`src/rtl/min_sec_count.sv`:
```
// rtl/min_sec_count.sv - minutes/seconds BCD counter with seven-segment digit outputs and hour carry
//
// Purpose:
//   Counts seconds 00-59 and minutes 00-59 from a one-cycle seconds tick.
//   Drives four seven-segment digit codes and a one-cycle carry pulse for
//   the downstream hour counter.
//
// Optional feature macro: MIN_SEC_DP_BLINK_EN
//   When defined, m0[7] (the decimal point) is the inverse of the seconds
//   ones LSB, giving a colon blink. When undefined, m0[7] is constant 0.
//
// Ports:
//   clk      in   system clock, all state updates on posedge
//   rst      in   synchronous reset, active-low
//   enb      in   seconds tick, one clk cycle per second
//   adv_min  in   one-cycle pulse, advances minutes by one with no hour carry
//   clr_sec  in   level, holds seconds at 00 while high
//   s0/s1    out  seconds ones/tens segment code {dp,g,f,e,d,c,b,a}
//   m0/m1    out  minutes ones/tens segment code {dp,g,f,e,d,c,b,a}
//   hr_enb   out  registered one-cycle carry on the 59:59 -> 00:00 rollover

module min_sec_count #(
    parameter int SEC_MAX = 59,
    parameter int MIN_MAX = 59
) (
    input  logic       clk,
    input  logic       rst,
    input  logic       enb,
    input  logic       adv_min,
    input  logic       clr_sec,
    output logic [7:0] s0,
    output logic [7:0] s1,
    output logic [7:0] m0,
    output logic [7:0] m1,
    output logic       hr_enb
);

    logic [3:0] sec_t, sec_o, min_t, min_o;
    logic       hr_q;

    logic       sec_at_max, min_at_max, sec_carry, hr_next;
    logic [7:0] sec_next, min_step1, min_next;
    logic [7:0] m0_code;

    // Increment a {tens,ones} BCD pair, wrapping to 00 after the terminal value.
    function automatic logic [7:0] bcd_inc(input logic [3:0] t, input logic [3:0] o, input int max);
        logic [7:0] r;
        if ((int'(t) * 10 + int'(o)) == max)
            r = 8'h00;
        else if (o == 4'd9)
            r = {t + 4'd1, 4'd0};
        else
            r = {t, o + 4'd1};
        return r;
    endfunction

    function automatic logic [7:0] seg(input logic [3:0] d);
        logic [7:0] r;
        case (d)
            4'd0:    r = 8'h3F;
            4'd1:    r = 8'h06;
            4'd2:    r = 8'h5B;
            4'd3:    r = 8'h4F;
            4'd4:    r = 8'h66;
            4'd5:    r = 8'h6D;
            4'd6:    r = 8'h7D;
            4'd7:    r = 8'h07;
            4'd8:    r = 8'h7F;
            4'd9:    r = 8'h6F;
            default: r = 8'h00;
        endcase
        return r;
    endfunction

    always_comb begin
        sec_at_max = (int'(sec_t) * 10 + int'(sec_o)) == SEC_MAX;
        min_at_max = (int'(min_t) * 10 + int'(min_o)) == MIN_MAX;
        // A cleared seconds field never carries into minutes.
        sec_carry  = enb && !clr_sec && sec_at_max;
        // The hour carry is judged on the tick's own minute step, before any
        // adv_min step is applied on top of it.
        hr_next    = sec_carry && min_at_max;

        if (clr_sec)
            sec_next = 8'h00;
        else if (enb)
            sec_next = bcd_inc(sec_t, sec_o, SEC_MAX);
        else
            sec_next = {sec_t, sec_o};

        min_step1 = sec_carry ? bcd_inc(min_t, min_o, MIN_MAX) : {min_t, min_o};
        min_next  = adv_min ? bcd_inc(min_step1[7:4], min_step1[3:0], MIN_MAX) : min_step1;
    end

    always_ff @(posedge clk) begin
        if (!rst) begin
            sec_t <= 4'd0;
            sec_o <= 4'd0;
            min_t <= 4'd0;
            min_o <= 4'd0;
            hr_q  <= 1'b0;
        end else begin
            sec_t <= sec_next[7:4];
            sec_o <= sec_next[3:0];
            min_t <= min_next[7:4];
            min_o <= min_next[3:0];
            hr_q  <= hr_next;
        end
    end

    assign m0_code = seg(min_o);
    assign s0      = seg(sec_o);
    assign s1      = seg(sec_t);
    assign m1      = seg(min_t);
    assign hr_enb  = hr_q;

`ifdef MIN_SEC_DP_BLINK_EN
    assign m0 = {~sec_o[0], m0_code[6:0]};
`else
    assign m0 = m0_code;
`endif

endmodule

```
`config.mk`:
```
export PLATFORM = asap7
export DESIGN_NAME = min_sec_count
export DESIGN_NICKNAME = d
export VERILOG_FILES = /design/src/rtl/min_sec_count.sv
export SDC_FILE = /design/constraint.sdc
export NUM_CORES = 1
export LEC_CHECK = 0
export ABC_AREA = 1
export BUFFER_PORTS_ARGS = -buffer_cell BUFx2_ASAP7_75t_R
export CORE_MARGIN = 1
export CORE_UTILIZATION = 51
export CORNER = WC
export DETAILED_ROUTE_END_ITERATION = 10
export MAX_ROUTING_LAYER = M5
export PLACE_DENSITY = 0.83
export SLEW_MARGIN = 20
export SYNTH_ARGS = -nofsm -noshare
export SYNTH_HDL_FRONTEND = slang
export SYNTH_SLANG_ARGS = --single-unit
```
`constraint.sdc`:
```
# times in ps, capacitances in fF
create_clock -name clk -period 1130 [get_ports clk]
set_clock_uncertainty 15 [all_clocks]
set_input_delay 113 -clock clk [delete_from_list [all_inputs] [get_ports clk]]
set_output_delay 113 -clock clk [all_outputs]
set_load 0.5 [all_outputs]
```
# After elaboration in Yosys (flattened, before gate mapping)
# Memories as Yosys holds them, arrays and structs flattened. A register that Yosys moved wholly into a read port is not among the register bits.
# Index checks and enable logic that the tools add are counted.
dict set report word_totals {
  input_bits 5
  word_cells 49
  mem_bits_ro 448
  mem_count 4
  regBits 17
  out_inout_bits 33
}
# name words width rd rd_clocked_by_memory_dff wr line
set mem_list {}
lappend mem_list {{(name not given)} 16 7 1 1 0 59} ;# case (d)
lappend mem_list {{(name not given)} 16 7 1 1 0 59}
lappend mem_list {{(name not given)} 16 7 1 1 0 59}
lappend mem_list {{(name not given)} 16 7 1 1 0 59}
dict set report classes {
  n_reduce_logical 7
  n_mux 14
  bitwise 1
  eq_ne 6
  n_mul 3
  n_addsub 9
}
# cell count
set ops {}
lappend ops {{$mux 8} 8}
lappend ops {{$add 8x4->9} 3}
lappend ops {{$eq 9x6->1 const B} 3}
lappend ops {{$add 4x1->4 const B} 6}
lappend ops {{$mux 4} 6}
lappend ops {{$mul 4x3->7 const B} 3}
lappend ops {{$eq 4x4->1 const B} 3}
lappend ops {{$logic_and 1x1->1} 3}
lappend ops {{$reduce_and 2->1} 1}
lappend ops {{$reduce_bool 2->1} 1}
lappend ops {{$reduce_or 2->1} 1}
lappend ops {{$logic_not 1->1} 1}
lappend ops {{$not 1->1} 1}

# Longest topological paths before layout
# Gate-level depths: netlist of the first run.
dict set report depth {
  ltp_word 11
  ltp_mapped 17
  mapped_depth_nobuf 17
}

# Worst setup path after synthesis of the first run
# OpenSTA, ideal clock, no wires.
dict set report synth_path {
  path_kind {reg-to-reg}
  startpoint {reg sec_t[0]}
  endpoint {reg, netlist name m1[4]}
  path_buffers 0
  period_less_slack_ps 639.8
  required_ps 1085.2
  t_arrival_ps 594.9
  stages_incl_launch_ff 15
  setup_slack_ps 490.2
  setup_ps 29.8
  path_cell_list {DFFHQNx1 > INVx3 > AOI21x1 > NAND2x1 > AOI21x1 > NAND3x1 > XOR2x2 > NOR2x1 > NAND3x1 > INVx1 > AOI21x1 > OAI21x1 > NOR2x1 > INVx1 > OAI21x1}
}
dict set report synth_between {
  elab_chain_cells 11
  elab_cells_between_ends 14
  classes_between {3 x add/sub; 2 x mul; 3 x eq/ne; 5 x mux; 1 x reduce/logical}
}
# element line
set synth_lines {}
lappend synth_lines {{start: declaration} 38} ;# logic [3:0] sec_t, sec_o, min_t, min_o;
lappend synth_lines {{start signal: assignment} 103} ;# sec_t <= sec_next[7:4];
lappend synth_lines {{$mul 4x3->7 *} 76} ;# sec_at_max = (int'(sec_t) * 10 + int'(sec_o)) == SEC_MAX;
lappend synth_lines {{$add 8x4->9 *} 76}
lappend synth_lines {{$eq 9x6->1 *} 76}
lappend synth_lines {{$logic_and 1x1->1 *} 79} ;# sec_carry = enb && !clr_sec && sec_at_max;
lappend synth_lines {{$mux 8 *} 91} ;# min_step1 = sec_carry ? bcd_inc(min_t, min_o, MIN_MAX) : {min_t, min_o};
lappend synth_lines {{$mul 4x3->7} 48} ;# if ((int'(t) * 10 + int'(o)) == max)
lappend synth_lines {{$add 8x4->9} 48}
lappend synth_lines {{$eq 9x6->1} 48}
lappend synth_lines {{$mux 8} 48}
lappend synth_lines {{$mux 8 *} 92} ;# min_next = adv_min ? bcd_inc(min_step1[7:4], min_step1[3:0], MIN_MAX) : min_step1;
lappend synth_lines {{$mux 4 (no source line) *} --}
# Mark *: on every way between the ends. The rest lies on a longest branch, timed or not.
# A chain may end at the register's enable or synchronous reset.

# Worst setup path in the final report of the first run
dict set report layout_path {
  startpoint {reg sec_t[0]}
  endpoint {reg, netlist name m1[1]}
}
dict set report layout_between {
  elab_chain_cells 11
  elab_cells_between_ends 14
  classes_between {3 x add/sub; 2 x mul; 3 x eq/ne; 5 x mux; 1 x reduce/logical}
}
# element line
set layout_lines {}
lappend layout_lines {{$mul 4x3->7 *} 76}
lappend layout_lines {{$add 8x4->9 *} 76}
lappend layout_lines {{$eq 9x6->1 *} 76}
lappend layout_lines {{$logic_and 1x1->1 *} 79}
lappend layout_lines {{$mux 8 *} 91}
lappend layout_lines {{$mul 4x3->7} 48}
lappend layout_lines {{$add 8x4->9} 48}
lappend layout_lines {{$eq 9x6->1} 48}
lappend layout_lines {{$mux 8} 48}
lappend layout_lines {{$mux 8 *} 92}
lappend layout_lines {{$mux 4 (no source line) *} --}
# Marked as above.

==> results of run 1 <==
kinds of logic after synthesis:
kind of cell,after synthesis,synth area share [%]
AO/OA/AOI/OAI,83,20.4
XOR/XNOR,15,5.51
buffers and inverters,100,11.5
flip-flops,45,29.9
other,1,0.0995
AND/OR/NAND/NOR,133,32.7
worst max-delay path, cell delays in order (launching register included):
cell and delay, ps:
DFFHQNx1 129, INVx3 26, AOI21x1 23, NAND2x1 17, AOI21x1 61, NAND3x2 43, NAND2x2 35, NOR2x1 37
NAND2x2 30, NOR3x2 43, NOR2x1 41, OAI21x1 36, INVx2 33, NOR2x1 35, INVx1 33, NAND2x1 20
AOI21x1 18
layout make-up:
class	count	area, um2	area share, %
tap	68	1.98	4.10
inverter	87	3.99	8.26
tie	4	0.175	0.362
timing repair buffer	33	2.41	4.97
clock buffer	6	0.569	1.18
sequential	45	13.1	27.1
clock inverter	2	0.394	0.813
multi-input combinational	231	25.7	53.2
stage by stage:
step | total power, mW | util, % | area [um2] | setup WS, ps
6_report | 0.0682 | 57.1 | 48.4 | 428
2_1_floorplan | 0.0481 | - | 44.1 | 490
4_1_cts | 0.0687 | 57.1 | 48.4 | 432
3_3_place_gp | 0.0497 | 56.0 | 47.4 | 449
5_1_grt | 0.0703 | 57.1 | 48.4 | 394
3_5_place_dp | 0.0497 | 56.0 | 47.4 | 441
registers in the layout, indices dropped and copies added (netlist names):
signal  cells
s0          7
sec_o       4
m0          7
m1          7
hr_enb      1
sec_t       4
min_o       4
s1          7
min_t       4
final timing paths:
path / cells after the start / to / slack (ps)
max: 16 / m1[1] / 428
min: 2 / hr_enb / 57
max reg2reg: 16 / m1[1] / 428
min reg2reg: 2 / sec_o[0] / 106
synth_stat cells:
library cell / number
NAND3x1: 14
OR4x1: 1
DFFHQNx1: 45
NAND2x2: 4
AND3x1: 6
INVx1: 77
NAND2x1: 34
OR3x1: 5
BUFx3: 2
NOR2x2: 3
XOR2x2: 13
OR2x2: 2
AND4x1: 3
BUFx2: 10
AO21x1: 19
AND2x2: 13
NOR3x1: 3
AOI21x1: 25
BUFx6f: 1
NAND3x2: 4
NOR2x1: 40
XNOR2x2: 1
XNOR2x1: 1
OA21x2: 11
OA211x2: 2
INVx2: 7
TIELOx1: 1
NOR3x2: 1
OAI21x1: 26
INVx3: 3
report_power, final:
part           leakage (nW)  switching, mW  internal, mW
logic                   454        0.00470       0.00369
clock network          11.9         0.0126       0.00742
registers               134       0.000729        0.0385
total                   599         0.0180        0.0496
metal layers:
metal | wire length (um) | share of wire [%] | up-vias | GRT usage, %
M7 | 0 | 0 | - | -
M6 | 0 | 0 | 0 | -
M5 | 24 | 3.8 | 0 | 2.01
M4 | 36 | 5.7 | 28 | 1.71
M3 | 328 | 51 | 90 | 13.8
M2 | 248 | 39 | 1447 | 14.3
M1 | - | - | 1205 | -
==> run metrics, run 1 <==
RSZ-0062 raised after global routing false; number of global-route vias before repair about 2700; grt ovf 0; Worst Path Arrival 750 ps; largest net degree at the start of global routing 16; wirelength, routed between 600 and 700 um; all-layer global routing usage 8.56%; Netlist cell types 30; Hold Crit Class primary input to flop; CTS tree done; top-area cell type share of the netlist area 29.9%; ANT nets after route 0; Avg Vias per Cell slightly below 6; CTS clk-pin slew, worst paths around 66 ps; crit path kind flop to flop; Synth area leaders DFFHQNx1, NOR2x1, INVx1, OAI21x1, NAND2x1; Peak VDD IR about 0.61 mV; # port buffers 33; clk root buf BUFx2; Post-CTS Hold Buffers 0; Die ar. 127 um2; CP Max Fanout 8; Final Hold Fails 0; final setup fails 0; fillcell total about 440; post-cts gate resize count 0; most frequent cells in the layout INVx1, DFFHQNx1, NOR2x1; crit path from sec_t[0]; DRT iter0 DRCs 57; Vias around 2800; synthesis-stage register bit count 45; Leak 599 nW; # Post-CTS Setup Buffers 0; Min Hold Slack around 57 ps; cell total after placement between 400 and 500; htree depth 2; drt wl/cell between 1 and 1.5 um; Critical R2R Launch sec_t[0]; sequential-to-total area share from yosys stat between 20% and 30%; row count 34; area delta synth->final 10.1%; cts bufs inserted 5; Non-Filler Instances 476; worst skew pair latency about 84 ps; setup tns final 0 ps; share of cells above drive strength 1 ~26%; clk buf depth 2; wire length of the first global-routing pass 1110 um; hold wc startpoint rst; drt first pass iters 3; Post-Syn Area around 44 um2; run status finished, final reports clean; Starting Density about half; post-synth top area cell DFFHQNx1; Tmin final around 700 ps; WP data required 1177 ps; core area 84.8 um2; Max Cap Violations 0; worst rel slew slack 55.9%; gpl congestion a little over 0.6; CTS Sinks 45; # IOs 38; DRC 0; Mapped Cells 377; syn avg cell area 0.117 um2; Final Slew Violations 0; Die X-Extent ~11 um; DP Wirelength around 540 um; Inserted Diodes 0; Die Y about 11 um; Least-Margin Pin Slew about 140 ps; critical path endpoint category flop; fin nets between 400 and 500; Power per Cell Area between 1000 and 1500 nW/um2; crit path launch type flop; f_max 1420 MHz; synth warn 1; commonest non-fill, non-tap cell in the layout INVx1; fin crit share around 62%
Power figures use the tool's default switching activity.
==> run 2, diff against run 1 <==
PLACE_DENSITY = 0.85   (was 0.83)
clock period = 640 ps   (was 1130 ps; I/O delays follow)
==> run 2 against run 1 <==
Compared with the run above: the flow now finishes with violations (negative setup slack); count of clock-buffer cells in the layout grew 2; utilization rose by 5.4 points; hold slack got worse by 47 ps; cell area is 9.5% higher; sequential power is 76% higher; critical endpoint is now m1[2]; via count up 11%; sequential share of layout area down 2.3 points.
==> run metrics, run 2 (synthesis results as in run 1) <==
cts bufs inserted 5 (unchanged); CP Max Fanout 5 (was 8); f_max 1550 MHz (was 1420 MHz); CTS clk-pin slew, worst paths 66 ps (about the same); RSZ-0062 raised after global routing true (was false); # IOs 38 (unchanged); Setup WS pre-CTS -10.4 ps (was 441 ps); Avg Vias per Cell 5.88 (was 5.82); drt first pass iters 4 (was 3); failing checks negative setup slack; core area 84.8 um2 (unchanged); row count 34 (unchanged); clk buf depth 2 (unchanged); crit path launch type flop (unchanged); share of cells above drive strength 1 35.9% (was 25.7%); wire length of the first global-routing pass 1250 um (was 1110 um); clk root buf BUFx2 (unchanged); drt wl/cell 1.40 um (was 1.34 um); largest net degree at the start of global routing 15 (was 16); Non-Filler Instances 525 (was 476); Leak 724 nW (was 599 nW); ANT nets after route 0 (unchanged); # port buffers 33 (unchanged); fin crit share 101% (was 62.1%); Vias 3087 (was 2770); wirelength, routed 735 um (was 637 um); final setup margin -6.83 ps (was 428 ps); CTS Sinks 45 (unchanged); number of global-route vias before repair 2998 (was 2687); Least-Margin Pin Slew 118 ps (was 141 ps); Power per Cell Area 2580 nW/um2 (was 1410 nW/um2); Final Power 0.137 mW (was 0.0682 mW); fin nets 461 (was 412); Hold Crit Class primary input to flop (unchanged); Die X-Extent 11.3 um (unchanged); M4 Wirelength 40 um (was 36 um); DR WL M3 383 um (was 328 um); fillcell total 378 (was 443); most frequent cells in the layout BUFx2, INVx1, DFFHQNx1 (was INVx1, DFFHQNx1, NOR2x1); Final Hold Fails 0 (unchanged); grt ovf 0 (unchanged); final setup fails 6 (was 0); Inserted Diodes 0 (unchanged); multi-input logic area 26.1 um2 (was 25.7 um2); WP data required 685 ps (was 1177 ps); DRC 0 (unchanged); WL M2 276 um (was 248 um); Final Slew Violations 0 (unchanged); worst rel slew slack 63.1% (was 55.9%); cell total after placement 502 (was 468); setup tns final -21.1 ps (was 0 ps); worst skew pair latency 84 ps (about the same); CTS tree done (unchanged); run status finished, violations left (was finished, final reports clean); Peak VDD IR 1.12 mV (was 0.606 mV); Register Area 13.1 um2 (about the same); Die ar. 127 um2 (unchanged); area delta synth->final 20.6% (was 10.1%); htree depth 2 (unchanged); all-layer global routing usage 9.62% (was 8.56%); Tmin final 647 ps (was 702 ps); gpl congestion 0.622 (was 0.619); Max Cap Violations 0 (unchanged); crit path kind flop to flop (unchanged); DP Wirelength 592 um (was 542 um); Worst Path Arrival 691 ps (was 750 ps); Die Y 11.3 um (unchanged); critical path endpoint category flop (unchanged); commonest non-fill, non-tap cell in the layout BUFx2 (was INVx1); Starting Density 51.9% (unchanged); DRT iter0 DRCs 65 (was 57); Final Util 62.5% (was 57.1%)
run 2: where the power goes:
group	switching [mW]	internal [mW]
sequential	0.00118	0.0679
clock	0.0214	0.0288
combinational	0.00910	0.00786
total	0.0316	0.105
run 2: cell type report:
cell class | instances | area share [%]
Multi-Input combinational cell | 231 | 49.3
Sequential cell | 45 | 24.8
Timing Repair Buffer | 82 | 11.9
Inverter | 87 | 7.68
Tap cell | 68 | 3.74
Clock buffer | 8 | 2.28
Tie cell | 4 | 0.330
run 2: repair_timing:
item,in CTS,in global routing
endpoints found under the hold margin,0,0
hold buffers,0,0
endpoints found under the setup margin,14,14
setup buffers,13,2
pin swaps,8,11
gates resized for setup,8,10
run 2: through the flow:
step	instance area [um2]	hold WS [ps]
2_1_floorplan	44.1	82.6
3_3_place_gp	49.9	108
3_5_place_dp	49.9	111
4_1_cts	52.4	8.19
5_1_grt	53.0	4.44
6_report	53.0	10.3
run 2: final timing paths:
path	start	endpoint	slack, ps	cells past startpoint
hold reg to reg	sec_o[0]	sec_o[0]	122	3
setup reg to reg	sec_t[0]	m1[2]	-7	12
hold / removal	rst	hr_enb	10	2
setup / recovery	sec_t[0]	m1[2]	-7	12
run 2: worst max-delay path: stages, from the launching register on:
cell,delay (ps)
DFFHQNx1,121
NOR2x1,33
NAND3x1,25
AOI21x1,65
NAND3x1,43
XOR2x2,69
NOR2x1,31
NAND3x2,38
NOR3x1,30
OAI21x1,45
NOR2x1,46
BUFx2,41
AOI21x1,16
run 2: layer usage:
layer	GRT usage (%)	up-vias	share of wire (%)
M6	-	0	0
M4	1.45	34	5.4
M2	15.8	1633	38
M1	-	1305	-
M3	15.9	115	52
M7	-	-	0
M5	2.61	0	4.8
==> run 3, diff against run 2 <==
BUFFER_PORTS_ARGS = default   (was -buffer_cell BUFx2_ASAP7_75t_R)
DONT_BUFFER_PORTS = 1   (was default)
PLACE_DENSITY = 0.81   (was 0.85)
==> run 3 against run 2 <==
Compared with the run above: the run still ends with negative setup slack unresolved; first-iteration DRC count fell by 12%; maximum frequency rose by 0.80%; count of clock-buffer cells in the layout fell by 2; sequential share of layout area rose by 0.39 points; via count fell by 3.1%; largest power group unchanged.
==> run metrics, run 3 (synthesis results as in run 1) <==
Avg Vias per Cell 5.82 (was 5.88); final setup margin -1.71 ps (was -6.83 ps); DRC 0 (unchanged); Worst Path Arrival 691 ps (about the same); clk root buf BUFx2 (unchanged); DR WL M3 421 um (was 383 um); placed cell areas 47.3 um2 (was 49.9 um2); failing checks negative setup slack (unchanged); Starting Density 51.9% (unchanged); wirelength, routed 781 um (was 735 um); gpl congestion 0.588 (was 0.622); most frequent cells in the layout INVx1, BUFx2, DFFHQNx1 (was BUFx2, INVx1, DFFHQNx1); Hold Crit Class primary input to flop (unchanged); grt ovf 0 (unchanged); crit path launch type flop (unchanged); Vias 2992 (was 3087); fin crit share 100% (was 101%); Die Y 11.3 um (unchanged); all-layer global routing usage 9.93% (was 9.62%); cts bufs inserted 5 (unchanged); Inserted Diodes 0 (unchanged); number of global-route vias before repair 2882 (was 2998); CTS Sinks 45 (unchanged); Die X-Extent 11.3 um (unchanged); worst skew pair latency 87 ps (was 84 ps); largest net degree at the start of global routing 16 (was 15); f_max 1560 MHz (was 1550 MHz); Power per Cell Area 2480 nW/um2 (was 2580 nW/um2); Final Power 0.129 mW (was 0.137 mW); wire length of the first global-routing pass 1250 um (about the same); Die ar. 127 um2 (unchanged); crit path kind flop to flop (unchanged); Min Hold Slack 0.541 ps (was 10.3 ps); run status finished, violations left (unchanged); # port buffers 0 (was 33); fin nets 450 (was 461); commonest non-fill, non-tap cell in the layout INVx1 (was BUFx2); Final Hold Fails 0 (unchanged); Peak VDD IR 1.01 mV (was 1.12 mV); drt first pass iters 4 (unchanged); WP data required 689 ps (was 685 ps); critical path endpoint category flop (unchanged); worst rel slew slack 62.2% (was 63.1%); WL M2 271 um (was 276 um); M4 Wirelength 59 um (was 40 um); drt wl/cell 1.52 um (was 1.40 um); # IOs 38 (unchanged); CP Max Fanout 6 (was 5); core area 84.8 um2 (unchanged); DP Wirelength 566 um (was 592 um); CTS clk-pin slew, worst paths 73 ps (was 66 ps); Max Cap Violations 0 (unchanged); share of cells above drive strength 1 34.5% (was 35.9%); DRT iter0 DRCs 57 (was 65); ANT nets after route 0 (unchanged); row count 34 (unchanged); final setup fails 6 (unchanged); Final Slew Violations 0 (unchanged); htree depth 2 (unchanged); Tmin final 642 ps (was 647 ps); Least-Margin Pin Slew 121 ps (was 118 ps); Leak 715 nW (was 724 nW); clk buf depth 2 (unchanged); CTS tree done (unchanged); RSZ-0062 raised after global routing true (unchanged); area delta synth->final 18.6% (was 20.6%); Finished Cell Area 52.1 um2 (was 53.0 um2)
==> run 3: cell types whose count changed in the layout (fill, tap and decap cells not counted), moves of 2 or more <==
cell	previous run	this run
BUFx2	74	60
INVx2	10	12
BUFx3	11	13
BUFx10	2	0
==> run 3: worst paths after layout <==
| path | from | end | slack [ps] | cells past startpoint |
|---|---|---|---|---|
| worst min-delay path | rst | m0[5] | 0.5 | 3 |
| worst max register to register | sec_t[0] | m1[5] | -2 | 16 |
| worst min register to register | sec_o[0] | sec_o[0] | 122 | 3 |
| worst max-delay path | sec_t[0] | m1[5] | -2 | 16 |
==> run 3: power by group <==
group | internal [mW] | switching [mW] | total (mW)
Sequential | 0.0679 | 0.000999 | 0.0691
Clock | 0.0201 | 0.0231 | 0.0432
Combinational | 0.00744 | 0.00888 | 0.0169
Total | 0.0955 | 0.0330 | 0.129
==> run 3: routing by layer <==
metal	global-route usage, %	share of wire, %	vias to the layer above
M7	-	0	-
M6	-	0	0
M4	1.97	7.6	27
M2	15.4	35	1553
M3	16.9	54	132
M1	-	-	1280
M5	2.55	3.7	0
==> run 3: repair_timing <==
action	4_1_cts	5_1_grt
hold endpoints to repair	13	4
pin swaps	11	23
setup buffers	14	10
setup endpoints to repair	7	14
resized for setup	4	16
hold buffers	16	2
==> run 3: final cells by class <==
cell class | instances | area [um2]
clock inverter | 2 | 0.175
inverter | 87 | 4.07
fill | 418 | 32.6
sequential | 45 | 13.1
timing repair buffer | 71 | 5.58
multi-input combinational | 231 | 26.2
tap | 68 | 1.98
clock buffer | 6 | 0.802
tie | 4 | 0.175
==> run 3: through the flow <==
| step | util (%) | worst slack, ps | TNS [ps] | cells |
|---|---|---|---|---|
| 3_3_place_gp | 55.7 | 5.93 | 0 | 464 |
| 4_1_cts | 59.6 | -0.0799 | -0.0799 | 502 |
| 6_report | 61.5 | -1.71 | -3.67 | 514 |
| 2_1_floorplan | - | 0.214 | 0 | 380 |
| 5_1_grt | 61.5 | -22.6 | -236 | 514 |
| 3_5_place_dp | 55.7 | -14.9 | -26.7 | 464 |
==> run 3: critical path: stages, from the launching register on <==
cell and delay, ps:
DFFHQNx1 117, NOR2x1 31, NAND3x1 24, AOI21x1 59, NAND2x1 38, OAI21x1 30
OAI21x1 30, BUFx3 36, NOR2x1 17, NAND2x1 20, NOR2x1 29, AOI21x1 27
BUFx3 42, NAND3x2 24, AOI21x1 22, BUFx6f 37, OAI21x1 19
